$ cat src/rtl/uart_pkg.sv
// Shared types and constants for the UART transmit FIFO and its launch sequencer.
package uart_pkg;

   // Width of one UART payload byte.
   localparam int unsigned UART_DATA_W    = 8;

   // Number of cycles spent in WAIT_HI before a launch is treated as lost.
   localparam int unsigned LAUNCH_TIMEOUT = 4;

   // Width of the lost-launch cycle counter (counts 0..LAUNCH_TIMEOUT-1).
   localparam int unsigned TMO_W          = $clog2(LAUNCH_TIMEOUT);

   // Launch sequencer states.
   typedef enum logic [1:0] {
      IDLE    = 2'd0,
      LAUNCH  = 2'd1,
      WAIT_HI = 2'd2,
      WAIT_LO = 2'd3
   } tx_state_e;

endpackage : uart_pkg

$ cat src/rtl/uart_tx_fifo_if.sv
// CPU-write, status and serializer handshake signals of the UART transmit FIFO.
interface uart_tx_fifo_if #(
   parameter int unsigned DATA_W = 8,
   parameter int unsigned ADDR_W = 4
);

   logic              wr_en;
   logic [DATA_W-1:0] wr_data;
   logic              ovf_clr;
   logic              full;
   logic              empty;
   logic [ADDR_W:0]   level;
   logic              overflow;
   logic              tx_start;
   logic [DATA_W-1:0] tx_data;
   logic              tx_busy;
   logic              sending;

   // Bus side: the APB write path and the uart_tx serializer.
   modport master (
      output wr_en,
      output wr_data,
      output ovf_clr,
      output tx_busy,
      input  full,
      input  empty,
      input  level,
      input  overflow,
      input  tx_start,
      input  tx_data,
      input  sending
   );

   // FIFO side: the uart_tx_fifo block itself.
   modport slave (
      input  wr_en,
      input  wr_data,
      input  ovf_clr,
      input  tx_busy,
      output full,
      output empty,
      output level,
      output overflow,
      output tx_start,
      output tx_data,
      output sending
   );

endinterface : uart_tx_fifo_if

$ cat src/rtl/sync_fifo.sv
// Byte FIFO: register storage, wrapping pointers, level counter, full/empty and sticky overflow.
module sync_fifo
   import uart_pkg::*;
#(
   parameter int unsigned DEPTH  = 16,
   parameter int unsigned ADDR_W = 4,
   parameter int unsigned DATA_W = UART_DATA_W
) (
   input  logic              clk,
   input  logic              reset,
   input  logic              wr_en_i,
   input  logic [DATA_W-1:0] wr_data_i,
   input  logic              rd_en_i,
   input  logic              ovf_clr_i,
   output logic [DATA_W-1:0] rd_data_c_o,
   output logic              full_o,
   output logic              empty_o,
   output logic [ADDR_W:0]   level_o,
   output logic              overflow_o
);

   localparam int unsigned LVL_W = ADDR_W + 1;

   logic [DATA_W-1:0] mem_q [DEPTH];
   logic [ADDR_W-1:0] wr_ptr_q, wr_ptr_d;
   logic [ADDR_W-1:0] rd_ptr_q, rd_ptr_d;
   logic [LVL_W-1:0]  level_q, level_d;
   logic              full_q, full_d;
   logic              empty_q, empty_d;
   logic              ovf_q, ovf_d;
   logic              push_c;
   logic              pop_c;

   // Next-state for pointers, level, flags; a push while full is refused even alongside a pop.
   always_comb begin
      push_c   = wr_en_i && !full_q;
      pop_c    = rd_en_i && !empty_q;
      wr_ptr_d = wr_ptr_q;
      rd_ptr_d = rd_ptr_q;
      level_d  = level_q;
      ovf_d    = ovf_q;

      if (push_c) begin
         wr_ptr_d = wr_ptr_q + ADDR_W'(1);
      end
      if (pop_c) begin
         rd_ptr_d = rd_ptr_q + ADDR_W'(1);
      end

      case ({push_c, pop_c})
         2'b10:   level_d = level_q + LVL_W'(1);
         2'b01:   level_d = level_q - LVL_W'(1);
         default: level_d = level_q;
      endcase

      // Overflow set has priority over a same-cycle clear.
      if (wr_en_i && full_q) begin
         ovf_d = 1'b1;
      end else if (ovf_clr_i) begin
         ovf_d = 1'b0;
      end

      full_d  = (level_d == LVL_W'(DEPTH));
      empty_d = (level_d == '0);
   end

   // Pointer, level and flag registers.
   always_ff @(posedge clk) begin
      if (reset) begin
         wr_ptr_q <= '0;
         rd_ptr_q <= '0;
         level_q  <= '0;
         full_q   <= 1'b0;
         empty_q  <= 1'b1;
         ovf_q    <= 1'b0;
      end else begin
         wr_ptr_q <= wr_ptr_d;
         rd_ptr_q <= rd_ptr_d;
         level_q  <= level_d;
         full_q   <= full_d;
         empty_q  <= empty_d;
         ovf_q    <= ovf_d;
      end
   end

   // Storage write; contents need no reset since level gates every read.
   always_ff @(posedge clk) begin
      if (!reset && push_c) begin
         mem_q[wr_ptr_q] <= wr_data_i;
      end
   end

   assign rd_data_c_o = mem_q[rd_ptr_q];
   assign full_o      = full_q;
   assign empty_o     = empty_q;
   assign level_o     = level_q;
   assign overflow_o  = ovf_q;

endmodule : sync_fifo

$ cat src/rtl/uart_tx_fifo.sv
// Transmit FIFO plus launch sequencer feeding one byte at a time to the uart_tx serializer.
module uart_tx_fifo
   import uart_pkg::*;
#(
   parameter int unsigned DEPTH  = 16,
   parameter int unsigned ADDR_W = 4,
   parameter int unsigned DATA_W = UART_DATA_W
) (
   input  logic           clk,
   input  logic           reset,
   uart_tx_fifo_if.slave  tx_if
);

   tx_state_e         state_q, state_d;
   logic [TMO_W-1:0]  tmo_q, tmo_d;
   logic              tx_start_q, tx_start_d;
   logic [DATA_W-1:0] tx_data_q, tx_data_d;
   logic              sending_q, sending_d;
   logic              pop_c;
   logic [DATA_W-1:0] fifo_rd_data_c;
   logic              fifo_full;
   logic              fifo_empty;
   logic [ADDR_W:0]   fifo_level;
   logic              fifo_ovf;

   sync_fifo #(
      .DEPTH  (DEPTH),
      .ADDR_W (ADDR_W),
      .DATA_W (DATA_W)
   ) u_fifo (
      .clk         (clk),
      .reset       (reset),
      .wr_en_i     (tx_if.wr_en),
      .wr_data_i   (tx_if.wr_data),
      .rd_en_i     (pop_c),
      .ovf_clr_i   (tx_if.ovf_clr),
      .rd_data_c_o (fifo_rd_data_c),
      .full_o      (fifo_full),
      .empty_o     (fifo_empty),
      .level_o     (fifo_level),
      .overflow_o  (fifo_ovf)
   );

   // Sequencer next-state: pop in IDLE, pulse in LAUNCH, then track the serializer's busy.
   always_comb begin
      state_d   = state_q;
      tmo_d     = tmo_q;
      tx_data_d = tx_data_q;
      pop_c     = 1'b0;

      case (state_q)
         IDLE: begin
            if (!fifo_empty) begin
               pop_c     = 1'b1;
               tx_data_d = fifo_rd_data_c;
               state_d   = LAUNCH;
            end
         end
         LAUNCH: begin
            tmo_d   = '0;
            state_d = WAIT_HI;
         end
         WAIT_HI: begin
            // A launch the serializer never acknowledges is abandoned; the byte stays consumed.
            if (tx_if.tx_busy) begin
               state_d = WAIT_LO;
            end else if (tmo_q == TMO_W'(LAUNCH_TIMEOUT - 1)) begin
               state_d = IDLE;
            end else begin
               tmo_d = tmo_q + TMO_W'(1);
            end
         end
         WAIT_LO: begin
            if (!tx_if.tx_busy) begin
               state_d = IDLE;
            end
         end
         default: begin
            state_d = IDLE;
         end
      endcase

      tx_start_d = (state_d == LAUNCH);
      sending_d  = (state_d != IDLE);
   end

   // Sequencer state and registered outputs.
   always_ff @(posedge clk) begin
      if (reset) begin
         state_q    <= IDLE;
         tmo_q      <= '0;
         tx_start_q <= 1'b0;
         tx_data_q  <= '0;
         sending_q  <= 1'b0;
      end else begin
         state_q    <= state_d;
         tmo_q      <= tmo_d;
         tx_start_q <= tx_start_d;
         tx_data_q  <= tx_data_d;
         sending_q  <= sending_d;
      end
   end

   assign tx_if.tx_start = tx_start_q;
   assign tx_if.tx_data  = tx_data_q;
   assign tx_if.sending  = sending_q;
   assign tx_if.full     = fifo_full;
   assign tx_if.empty    = fifo_empty;
   assign tx_if.level    = fifo_level;
   assign tx_if.overflow = fifo_ovf;

endmodule : uart_tx_fifo

$ cat src/flat_wrapper.sv
// flat-port wrapper written by rule: the top's interface ports become plain ports
module uart_tx_fifo_flat import uart_pkg::*;
#(
   parameter int unsigned DEPTH  = 16,
   parameter int unsigned ADDR_W = 4,
   parameter int unsigned DATA_W = UART_DATA_W
)
  (clk, reset, tx_if_wr_en, tx_if_wr_data, tx_if_ovf_clr, tx_if_tx_busy, tx_if_full, tx_if_empty, tx_if_level, tx_if_overflow, tx_if_tx_start, tx_if_tx_data, tx_if_sending);
  uart_tx_fifo_if #(.DATA_W(DATA_W), .ADDR_W(ADDR_W)) tx_if_i ();
  input  logic clk;
  input  logic reset;
  input wire logic [$bits(tx_if_i.wr_en)-1:0] tx_if_wr_en;
  input wire logic [$bits(tx_if_i.wr_data)-1:0] tx_if_wr_data;
  input wire logic [$bits(tx_if_i.ovf_clr)-1:0] tx_if_ovf_clr;
  input wire logic [$bits(tx_if_i.tx_busy)-1:0] tx_if_tx_busy;
  output wire logic [$bits(tx_if_i.full)-1:0] tx_if_full;
  output wire logic [$bits(tx_if_i.empty)-1:0] tx_if_empty;
  output wire logic [$bits(tx_if_i.level)-1:0] tx_if_level;
  output wire logic [$bits(tx_if_i.overflow)-1:0] tx_if_overflow;
  output wire logic [$bits(tx_if_i.tx_start)-1:0] tx_if_tx_start;
  output wire logic [$bits(tx_if_i.tx_data)-1:0] tx_if_tx_data;
  output wire logic [$bits(tx_if_i.sending)-1:0] tx_if_sending;
  assign tx_if_i.wr_en = tx_if_wr_en;
  assign tx_if_i.wr_data = tx_if_wr_data;
  assign tx_if_i.ovf_clr = tx_if_ovf_clr;
  assign tx_if_i.tx_busy = tx_if_tx_busy;
  assign tx_if_full = tx_if_i.full;
  assign tx_if_empty = tx_if_i.empty;
  assign tx_if_level = tx_if_i.level;
  assign tx_if_overflow = tx_if_i.overflow;
  assign tx_if_tx_start = tx_if_i.tx_start;
  assign tx_if_tx_data = tx_if_i.tx_data;
  assign tx_if_sending = tx_if_i.sending;
  uart_tx_fifo #(.DEPTH(DEPTH), .ADDR_W(ADDR_W), .DATA_W(DATA_W)) u_core (.clk(clk), .reset(reset), .tx_if(tx_if_i));
endmodule
$ cat config.mk
export PLATFORM = ihp-sg13g2
export DESIGN_NAME = uart_tx_fifo_flat
export DESIGN_NICKNAME = d
export VERILOG_FILES = /design/src/rtl/uart_pkg.sv /design/src/rtl/uart_tx_fifo_if.sv /design/src/rtl/sync_fifo.sv /design/src/rtl/uart_tx_fifo.sv /design/src/flat_wrapper.sv
export SDC_FILE = /design/constraint.sdc
export NUM_CORES = 1
export LEC_CHECK = 0
export BUFFER_PORTS_ARGS = -buffer_cell sg13g2_buf_2
export CORE_MARGIN = 35
export CORE_UTILIZATION = 60
export DETAILED_ROUTE_END_ITERATION = 16
export HOLD_SLACK_MARGIN = 0.12
export PLACE_DENSITY = 0.87
export SLEW_MARGIN = 20
export SYNTH_ARGS = -nofsm -noshare
export SYNTH_HDL_FRONTEND = slang
export SYNTH_HIERARCHICAL = 1
export SYNTH_SLANG_ARGS = --single-unit
$ cat constraint.sdc
create_clock -name clk -period 2.8 [get_ports clk]
set_clock_uncertainty 0.05 [all_clocks]
set_input_delay 0.28 -clock clk [delete_from_list [all_inputs] [get_ports clk]]
set_output_delay 0.28 -clock clk [all_outputs]
set_load 0.005 [all_outputs]
After elaboration in Yosys (flattened, before gate mapping). Memories as Yosys holds them, arrays and structs flattened. A register that Yosys moved wholly into a read port is not among the register bits. Cells that the tools add are included.

$add $sub $neg: 5. Eq/ne operators: 10. Multiplexer cells: 15. Bitwise operators: 1. Reductions and logical operators: 14.

Operator list (count): 2-to-1 mux 2 bit (6); case mux 5 bit (2 select lines) (1); adder 4 x 1 -> 4 bit (second input constant) (2); == test 2 bit (second input constant) (4); case mux 2 bit (4 select lines) (1); == test 2 x 1 -> 1 bit (second input constant) (3); 2-to-1 mux 1 bit (6); nonzero test 2 bit (3); adder 5 x 1 -> 5 bit (second input constant) (1); == test 5 bit (second input constant) (1); zero test 5 bit (1); subtractor 5 x 1 -> 5 bit (second input constant) (1); logical AND 1 bit (4); != test 2 bit (second input constant) (2); case mux 2 bit (2 select lines) (1); zero test 1 bit (3); AND reduction 3 bit (1); adder 2 x 1 -> 2 bit (second input constant) (1); zero test 2 bit (1); AND reduction 2 bit (1); inverter 1 bit (1).

Flip-flop bits (word level): 22. RAM bits: 128. Input bits: 13. Logic and storage cells: 56. Memories: 1.

Memory list: u_core.u_fifo.mem_q (words 16, width 8, rd ports 1, clocked after Yosys merged registers in 1, write ports 1, RTL line sync_fifo.sv:24) `logic [DATA_W-1:0] mem_q [DEPTH];`.

Depth between registers and ports, before layout. Gate-level depths: netlist of run 1.

Word-level depth: 6. Gate-level depth with buffers: 7. Gate-level depth less buffers: 6.

Hierarchy. Netlist of run 1, hierarchy kept.

By module, submodules not included: sync_fifo (instances 1, cells an instance 489, area each 12858.0 um^2); uart_tx_fifo (instances 1, cells an instance 62, area each 1105.0 um^2).

Worst setup path before layout of run 1. OpenSTA, ideal clock, no wires.

Path kind: register to register. Start point: register u_core.state_q[1]. End point: register u_core.u_fifo.empty_q (netlist: u_core/u_fifo/empty_o). Arrival time: 1.075 ns. Setup slack: 1.539 ns. Cell stages (with the launch flop): 8. Path through: dfrbpq_1 or3_2 inv_2 nor2b_1 buf_2 xnor2_1 a221oi_1 a221oi_1.

Cells in the longest elaborated chain, start to end: 6.

RTL lines: start: declaration (RTL line uart_tx_fifo.sv:14) `tx_state_e state_q, state_d;`; start signal: assignment (RTL line uart_tx_fifo.sv:96) `state_q <= state_d;`; zero test 2 bit (*) (RTL line uart_tx_fifo.sv:51) `case (state_q)`; 2-to-1 mux 1 bit (*) (RTL line uart_tx_fifo.sv:51); via u_core.pop_c (RTL line uart_tx_fifo.sv:19) `logic pop_c;`; logical AND 1 bit (*) (RTL line sync_fifo.sv:37) `pop_c = rd_en_i && !empty_q;`; == test 2 x 1 -> 1 bit / == test 2 bit (equally long branches) (RTL line sync_fifo.sv:50) `case ({push_c, pop_c})`; case mux 5 bit (2 select lines) (*) (RTL line sync_fifo.sv:50); zero test 5 bit (*) (RTL line sync_fifo.sv:64) `empty_d = (level_d == '0);`; end signal: assignment (RTL line sync_fifo.sv:81) `empty_q <= empty_d;`; end: declaration (RTL line sync_fifo.sv:29) `logic empty_q, empty_d;`.

The timed path passes the listed nets; every way through them passes the cells marked *. A chain may end at the register's enable or synchronous reset.

Final worst setup path of run 1.
Start point: input reset. End point: memory u_core.u_fifo.mem_q[2][3].

Cells in the longest elaborated chain, start to end: 4.

RTL lines: start: declaration (RTL line flat_wrapper.sv:11) `input logic reset;`; zero test 1 bit (RTL line sync_fifo.sv:88) `if (!reset && push_c) begin`; logical AND 1 bit (RTL line sync_fifo.sv:88); 2-to-1 mux 1 bit (RTL line sync_fifo.sv:88); 2-to-1 mux 1 bit (implied by the code) (RTL line sync_fifo.sv:89) `mem_q[wr_ptr_q] <= wr_data_i;`; end: declaration (RTL line sync_fifo.sv:24).

No other way between the ends.

==> results.cfg, run 1 <==
[outcome]
status = complete, but fails checks
violations = max-fanout violations

[critical_path]
cp-end-kind = flop
crit_cells = 7
r2r_cells = 7
cp_cell_sequence = dlygate4sd3_1 > buf_2 > buf_1 > inv_1 > nand4_1 > nor2b_1 > mux2_2
path_max_fanout = 8
timing_worst_setup_path_type = in -> reg
cpLargestDelayFamily = simple AND/OR/NAND/NOR gates
critical_path_required_ns = 3.00
worstSetupStartpointType = input pin
crit_arrival_ns = 2.14
rrSetupSlack_ns = 0.94
crit_path_top_delay_cell = sg13g2_nor2b_1
critPathBufInv = 4
timing.critical_path.slowest_cell_delay_ns = 0.54
endpoint = u_core/u_fifo/mem_q[2][3]
worstReg2RegEnd = u_core/tx_if.tx_data[0]
cp-startpoint = reset

[pwr]
p_seq_share_pct = 53.3
fin_total_pwr_mw = 6.71
switching_share_pct = 17.9
worst_ir_drop_vdd_mv = 9.87
power.static_leakage_nw = 497
total_power_per_unit_cell_area_mw_per_mm2 = 407
net-switching-power_mw = 1.20
power.share.combinational_pct = 9.9
clockPowerShare_pct = 36.7
cellInternalPower_mw = 5.51

[place]
gp_routability_congestion = 0.489
portBuffers = 30
detailed_place_hpwl_um = 17300

[floorplanning]
fp.dieArea_mm2 = 0.0495
chipWidth_um = 223
effective_utilization_at_floorplan_pct = 62.3
io-pin-count = 31
cell_row_count = 39
tap-cell-count = 0
core_mm2 = 0.0224
chipHeight_um = 223

[clock_tree]
max-clock-path-buffers = 3
cts.repair.resized = 0
cts_tree = done
clk_root_buffer_cell = sg13g2_buf_8
cts.hold.buffers_added = 11
clk_latency_ns = 0.37
number_of_buffers_added_by_the_clock_tree_synthesis_step = 49
clk_sinks = 162
cts_max_level = 5
postCtsSetupRepairBufs = 0
path_clk_slew_ns = 0.03

[routing]
final_antenna_net_count = 0
detail_route.drc_violations = 0
routedWlPerCell_um = 31.9
routed-via-count = 4867
drt_iter0_drc = 280
detailedRoute.firstPassIterationCount = 4
finalWirelength_um = 25000
post_drt_via_cell_ratio = 6.20

[logic_synthesis]
seq_area_frac_synth_pct = 56.8
ys_ff_latch = 162
syn_area_per_cell_um2 = 25.3
synthDominantAreaCellType = sg13g2_dfrbpq_1
synth.distinct_cells = 37
synth.top_cell.area_share_pct = 56.8
yosys_warnings = 5
synth_cells = 551
syn_area_mm2 = 0.0140
synth.top_cells.by_area = sg13g2_dfrbpq_1, sg13g2_mux2_1, sg13g2_mux4_1

[sta]
hold_slack_ns = 0.237
setup_violations = 0
timing.max_slew.rel_slack_pct = 75.4
fmax_mhz = 515
grt_setup_unrepaired = false
slew_violations = 0
aggregate_negative_setup_slack_ns = 0
finalWorstPathRequiredPeriod_ns = 1.94
drv_fanout = 1
finalHoldViolCount = 0
layout_worst_path_cycle_share_pct = 69.3
transition_at_the_pin_with_the_smallest_max_transition_slack_ns = 0.616

[flow_run]
timing.max_cap.violations = 0

[worst_hold_path]
worstHoldPathType = in -> reg

[cells_and_area]
n_antenna_cell = 0
layout-area-overhead-vs-synth_pct = 18.3
drive_above_1_share_pct = 12.1
nNetsFinal = 798

[global_route]
globalRoute.totalOverflow = 0
grt_start_max_net_pins = 17
global_route.usage.total_pct = 6.78
grt_pass1_wl_um = 37900
grt_pass1_vias = 5126
initial_antenna_violation_count = 0
[final cells by class]
| type | count | area, µm² |
|---|---|---|
| sequential | 162 | 7940 |
| fill | 857 | 5910 |
| multi-input combinational | 322 | 5110 |
| clock buffer | 49 | 1500 |
| tie | 162 | 1180 |
| timing repair buffer | 78 | 722 |
| inverter | 10 | 56.2 |
| clock inverter | 2 | 10.9 |
[flip-flops by register name, summed over array words and instances, names as in the netlist, 2 cells and up, named ones only]
| register | count |
|---|---|
| u_core/state_q | 2 |
| u_core/tmo_q | 2 |
| u_core/tx_if.tx_data | 8 |
| u_core/u_fifo/level_o | 5 |
| u_core/u_fifo/mem_q | 128 |
| u_core/u_fifo/rd_ptr_q | 4 |
| u_core/u_fifo/wr_ptr_q | 4 |
[layout by cell type, fill, tap and decap left out, drive strengths merged, types with 2 or more instances in the layout]
cell         count
a21o             4
a21oi           16
a221oi           3
a22oi           17
and2             3
and3             2
buf            116
dfrbpq         162
dlygate4sd3     11
inv             12
mux2           128
mux4            32
nand2           37
nand2b           4
nand3            9
nand4            7
nor2            25
nor2b           11
nor3             2
nor4             4
or2              2
or3              2
or4              3
tiehi          162
xnor2            5
xor2             5
[power by group through the flow]
stage	sequential (mW)	clock, mW	combinational, mW
after floorplan	3.56	0	0.498
after global placement	3.59	0	0.618
after detailed placement	3.60	0	0.641
after CTS	3.58	2.47	0.663
after global routing	3.60	2.59	0.728
final	3.58	2.47	0.667
[logic make-up (layout without fill, tap and decap cells)]
group	after synthesis	after routing	synth area share (%)
AO/OA/AOI/OAI	41	41	3.10
XOR/XNOR	10	10	1.04
buffers and inverters	65	139	6.46
flip-flops	162	162	56.8
multiplexers	160	160	25.5
other	2	162	0.104
AND/OR/NAND/NOR	111	111	6.99
[synthesized netlist by cell type]
| cell type | instances |
|---|---|
| sg13g2_a21o_1 | 4 |
| sg13g2_a21oi_1 | 16 |
| sg13g2_a221oi_1 | 3 |
| sg13g2_a22oi_1 | 17 |
| sg13g2_and2_1 | 3 |
| sg13g2_and3_1 | 2 |
| sg13g2_buf_1 | 10 |
| sg13g2_buf_2 | 13 |
| sg13g2_buf_4 | 10 |
| sg13g2_buf_8 | 21 |
| sg13g2_dfrbpq_1 | 162 |
| sg13g2_dlygate4sd2_1 | 1 |
| sg13g2_inv_1 | 9 |
| sg13g2_inv_2 | 1 |
| sg13g2_mux2_1 | 120 |
| sg13g2_mux2_2 | 8 |
| sg13g2_mux4_1 | 32 |
| sg13g2_nand2_1 | 37 |
| sg13g2_nand2b_1 | 4 |
| sg13g2_nand3_1 | 9 |
| sg13g2_nand4_1 | 7 |
| sg13g2_nor2_1 | 24 |
| sg13g2_nor2_2 | 1 |
| sg13g2_nor2b_1 | 11 |
| sg13g2_nor3_1 | 2 |
| sg13g2_nor4_1 | 2 |
| sg13g2_nor4_2 | 2 |
| sg13g2_o21ai_1 | 1 |
| sg13g2_or2_1 | 1 |
| sg13g2_or2_2 | 1 |
| sg13g2_or3_1 | 1 |
| sg13g2_or3_2 | 1 |
| sg13g2_or4_1 | 2 |
| sg13g2_or4_2 | 1 |
| sg13g2_tiehi | 2 |
| sg13g2_xnor2_1 | 5 |
| sg13g2_xor2_1 | 5 |
[worst register-to-register path: stages (launching register included)]
cell	delay (ns)
sg13g2_dfrbpq_1	0.36
sg13g2_buf_1	0.26
sg13g2_buf_1	0.39
sg13g2_mux4_1	0.33
sg13g2_a22oi_1	0.12
sg13g2_nand2_1	0.07
sg13g2_nand2_1	0.05
sg13g2_a21oi_1	0.10
[stage by stage]
| step | setup slack [ns] | util (%) | cells | cell area, µm² |
|---|---|---|---|---|
| after floorplan | 1.54 | - | 711 | 15100 |
| after global placement | 0.999 | 66.1 | 723 | 14800 |
| after detailed placement | 0.923 | 66.1 | 723 | 14800 |
| after CTS | 0.888 | 73.6 | 785 | 16500 |
| after global routing | 0.759 | 73.6 | 785 | 16500 |
| final | 0.859 | 73.6 | 785 | 16500 |
[how the worst min path moves through the flow]
stage	start	end	slack, ns	cells after the start
after floorplan	u_core/tmo_q[0]	u_core/tmo_q[0]	0.22	2
after global placement	u_core/tx_if.tx_data[4]	u_core/tx_if.tx_data[4]	0.24	2
after detailed placement	u_core/tx_if.tx_data[7]	u_core/tx_if.tx_data[7]	0.24	2
after CTS	tx_if_wr_data[3]	u_core/u_fifo/mem_q[11][3]	0.22	3
after global routing	tx_if_wr_data[3]	u_core/u_fifo/mem_q[11][3]	0.21	3
final	tx_if_wr_data[3]	u_core/u_fifo/mem_q[15][3]	0.24	3
[metal layers]
layer | vias to the layer above | global-route usage (%) | wire length, µm
Metal2 | 2269 | 18.1 | 14300
Metal4 | 2 | 0.0971 | 936
Metal5 | - | 0 | 5
Metal3 | 158 | 9.76 | 9730
Metal1 | 2438 | - | -
Note: power is estimated with default switching activity, not from simulation.
==> run 2, diff against run 1 <==
--- a/config.mk
+++ b/config.mk
@@ -5,6 +5,7 @@
 export SDC_FILE = /design/constraint.sdc
 export NUM_CORES = 1
 export LEC_CHECK = 0
+export ABC_AREA = 1
 export BUFFER_PORTS_ARGS = -buffer_cell sg13g2_buf_2
 export CORE_MARGIN = 35
 export CORE_UTILIZATION = 60
==> constraint.sdc (replaced) <==
create_clock -name clk -period 1.8 [get_ports clk]
set_clock_uncertainty 0.05 [all_clocks]
set_input_delay 0.18 -clock clk [delete_from_list [all_inputs] [get_ports clk]]
set_output_delay 0.18 -clock clk [all_outputs]
set_load 0.005 [all_outputs]
==> run 2 against run 1 <==
Net effect:
- the flow still finishes with violations (max-fanout violations)
- final cell count up 52%
- die area increased by 1.1%
- area after synthesis increased by 1.6%
- setup slack got worse by 0.69 ns
- wire length increased by 11%
- critical path depth up 7
- count of clock-buffer cells in the layout is the same
- sequential share of layout area decreased by 2.4 points
- non-clock buffer count increased by 58
- sequential power rose by 58%
- critical path type is now reg -> reg
- largest power group unchanged
- highest routed layer unchanged
==> results.cfg, run 2 <==
[place]
portBuffers = 30
place_worst_setup_slack_ns = 0.213
gp_routability_congestion = 0.507
detailed_place_hpwl_um = 20300
placement.cell_area_mm2 = 0.0157
placedCellCount = 1132

[cells_and_area]
drive_above_1_share_pct = 9.98
final_cell_mix = sg13g2_o21ai_1, sg13g2_nand2_1, sg13g2_dfrbpq_1, sg13g2_tiehi, sg13g2_buf_1
utilization_pct = 76.8
layout-area-overhead-vs-synth_pct = 22.5
nNetsFinal = 1205
regMostFlops = u_core/u_fifo/mem_q
largest_register_ffs = 128
n_fill_cell = 930
n_antenna_cell = 0
post_layout_nonfiller_instances = 1192
layout.cells.most_common = sg13g2_o21ai_1
cell_area_after_layout_mm2 = 0.0174

[critical_path]
critPathBufInv = 1
worstSetupStartpointType = flop
timing_worst_setup_path_type = reg -> reg
cp-startpoint = u_core/u_fifo/empty_o
cp_cell_sequence = nor3_2 > inv_2 > nor2_2 > nand2_2 > nand2_2 > nand2_2 > nor2_2 > nand2_2 > nand2_2 > nand2_2 > nand2_2 > xor2_1 > nand2_2 > nor2b_2
critical_path_required_ns = 2.00
cp-end-kind = flop
timing.critical_path.slowest_cell_delay_ns = 0.25
endpoint = u_core/u_fifo/full_o
crit_path_top_delay_cell = sg13g2_nor3_2
worstReg2RegEnd = u_core/u_fifo/full_o
worstReg2RegStart = u_core/u_fifo/empty_o
path_max_fanout = 8
crit_arrival_ns = 1.83
critical_path.most_common_cell = sg13g2_nand2_2
r2r_cells = 14
rrSetupSlack_ns = 0.17
crit_cells = 14
cpLargestDelayFamily = simple AND/OR/NAND/NOR gates

[floorplanning]
io-pin-count = 31
cell_row_count = 39
chipHeight_um = 224
chipWidth_um = 224
tap-cell-count = 0
core_mm2 = 0.0226
effective_utilization_at_floorplan_pct = 62.7
fp.dieArea_mm2 = 0.0501

[pwr]
worst_ir_drop_vdd_mv = 12.9
power.static_leakage_nw = 444
fin_total_pwr_mw = 10.7
total_power_per_unit_cell_area_mw_per_mm2 = 614

[logic_synthesis]
synth.distinct_cells = 26
syn_area_mm2 = 0.0142
synth.top_cells.by_area = sg13g2_dfrbpq_1, sg13g2_o21ai_1, sg13g2_nand2_1
syn_area_per_cell_um2 = 15.6
synth.most_common_cell = sg13g2_o21ai_1
synth_cells = 911
ys_ff_latch = 162
synthDominantAreaCellType = sg13g2_dfrbpq_1
seq_area_frac_synth_pct = 55.9
dominantRegCellSynth = sg13g2_dfrbpq_1
yosys-top-cells-count = sg13g2_o21ai_1, sg13g2_nand2_1, sg13g2_dfrbpq_1, sg13g2_inv_1, sg13g2_a21oi_1
yosys_warnings = 5
synth.top_cell.area_share_pct = 55.9

[clock_tree]
max-clock-path-buffers = 3
number_of_buffers_added_by_the_clock_tree_synthesis_step = 49
cts_max_level = 5
path_clk_slew_ns = 0.03
clk_latency_ns = 0.37
cts_tree = done
clk_sinks = 162
cts.repair.resized = 0
clk_root_buffer_cell = sg13g2_buf_8
postCtsSetupRepairBufs = 0

[sta]
fmax_mhz = 612
finalHoldViolCount = 0
aggregate_negative_setup_slack_ns = 0
layout_worst_path_cycle_share_pct = 90.7
postLayoutSetupSlackWorst_ns = 0.167
finalWorstPathRequiredPeriod_ns = 1.63
timing.max_slew.rel_slack_pct = 86.6
setup_violations = 0
grt_setup_unrepaired = false
hold_slack_ns = 0.142
transition_at_the_pin_with_the_smallest_max_transition_slack_ns = 0.336
drv_fanout = 1
slew_violations = 0

[routing]
finalWirelength_um = 27800
drt_iter0_drc = 441
routed-via-count = 6891
final_antenna_net_count = 0
detailedRoute.firstPassIterationCount = 6
routedWlPerCell_um = 23.3
post_drt_via_cell_ratio = 5.78
detail_route.drc_violations = 0

[flow_run]
timing.max_cap.violations = 0

[outcome]
status = complete, but fails checks
violations = max-fanout violations

[global_route]
grt_start_max_net_pins = 17
initial_antenna_violation_count = 0
grt_pass1_wl_um = 43500
globalRoute.totalOverflow = 0
grt_pass1_vias = 6651
global_route.usage.total_pct = 7.25

[worst_hold_path]
worstHoldPathType = in -> reg
-- run 2: cell count changes after synthesis, moves of 16 or more --
cell            change
sg13g2_o21ai_1    +194
sg13g2_nand2_1    +142
sg13g2_mux2_1     -120
sg13g2_inv_1       +74
sg13g2_nand3_1     +54
sg13g2_a21oi_1     +49
sg13g2_mux4_1      -32
sg13g2_buf_1       +29
sg13g2_buf_8       -20
sg13g2_nand2_2     +16
-- run 2: layout make-up --
type	count	area, µm²	share of cell area, %
clock buffers	49	1500	8.65
flip-flops and latches	162	7940	45.6
multi-input cells	593	5130	29.5
clock inverters	2	10.9	0.0626
inverters	88	495	2.85
repair buffers	136	1130	6.50
tie cells	162	1180	6.76
-- run 2: cell families after synthesis --
| family | after synthesis | share of synthesized area (%) |
|---|---|---|
| AO/OA/AOI/OAI | 267 | 17.2 |
| XOR/XNOR | 6 | 0.614 |
| buffers and inverters | 154 | 7.78 |
| flip-flops | 162 | 55.9 |
| other | 2 | 0.102 |
| AND/OR/NAND/NOR | 320 | 18.4 |
-- run 2: how the worst min path moves through the flow --
stage                                    start                         end  depth (start not counted)
floorplan                                reset           u_core/state_q[0]                          1
global route                  tx_if_wr_data[0]  u_core/u_fifo/mem_q[11][0]                          3
global placement    u_core/u_fifo/mem_q[11][5]  u_core/u_fifo/mem_q[11][5]                          2
CTS                           tx_if_wr_data[0]  u_core/u_fifo/mem_q[11][0]                          3
finish                        tx_if_wr_data[0]  u_core/u_fifo/mem_q[11][0]                          3
detailed placement   u_core/u_fifo/mem_q[8][3]   u_core/u_fifo/mem_q[8][3]                          2
-- run 2: repair_timing --
item                                   in CTS  in global routing
endpoints found under the hold margin      16                  0
hold buffers                                9                  0
setup endpoints to repair                   0                  0
-- run 2: tightest hold or removal path, delay by kind of cell --
kind | cells | cell delay [ns]
buffers and inverters | 2 | 0.24
AOI/OAI and AO/OA | 1 | 0.11
-- run 2: power breakdown --
part           internal (mW)  switching (mW)
logic                  0.452           0.763
clock network           2.64            1.19
registers               5.47           0.172
total                   8.56            2.12
-- run 2: routing by layer --
layer / GRT usage (%) / vias to the layer above / wire [µm]
Metal5: 0 / - / 28
Metal4: 0.0591 / 4 / 1770
Metal3: 11.3 / 309 / 11800
Metal2: 18.4 / 3058 / 14200
Metal1: - / 3520 / -
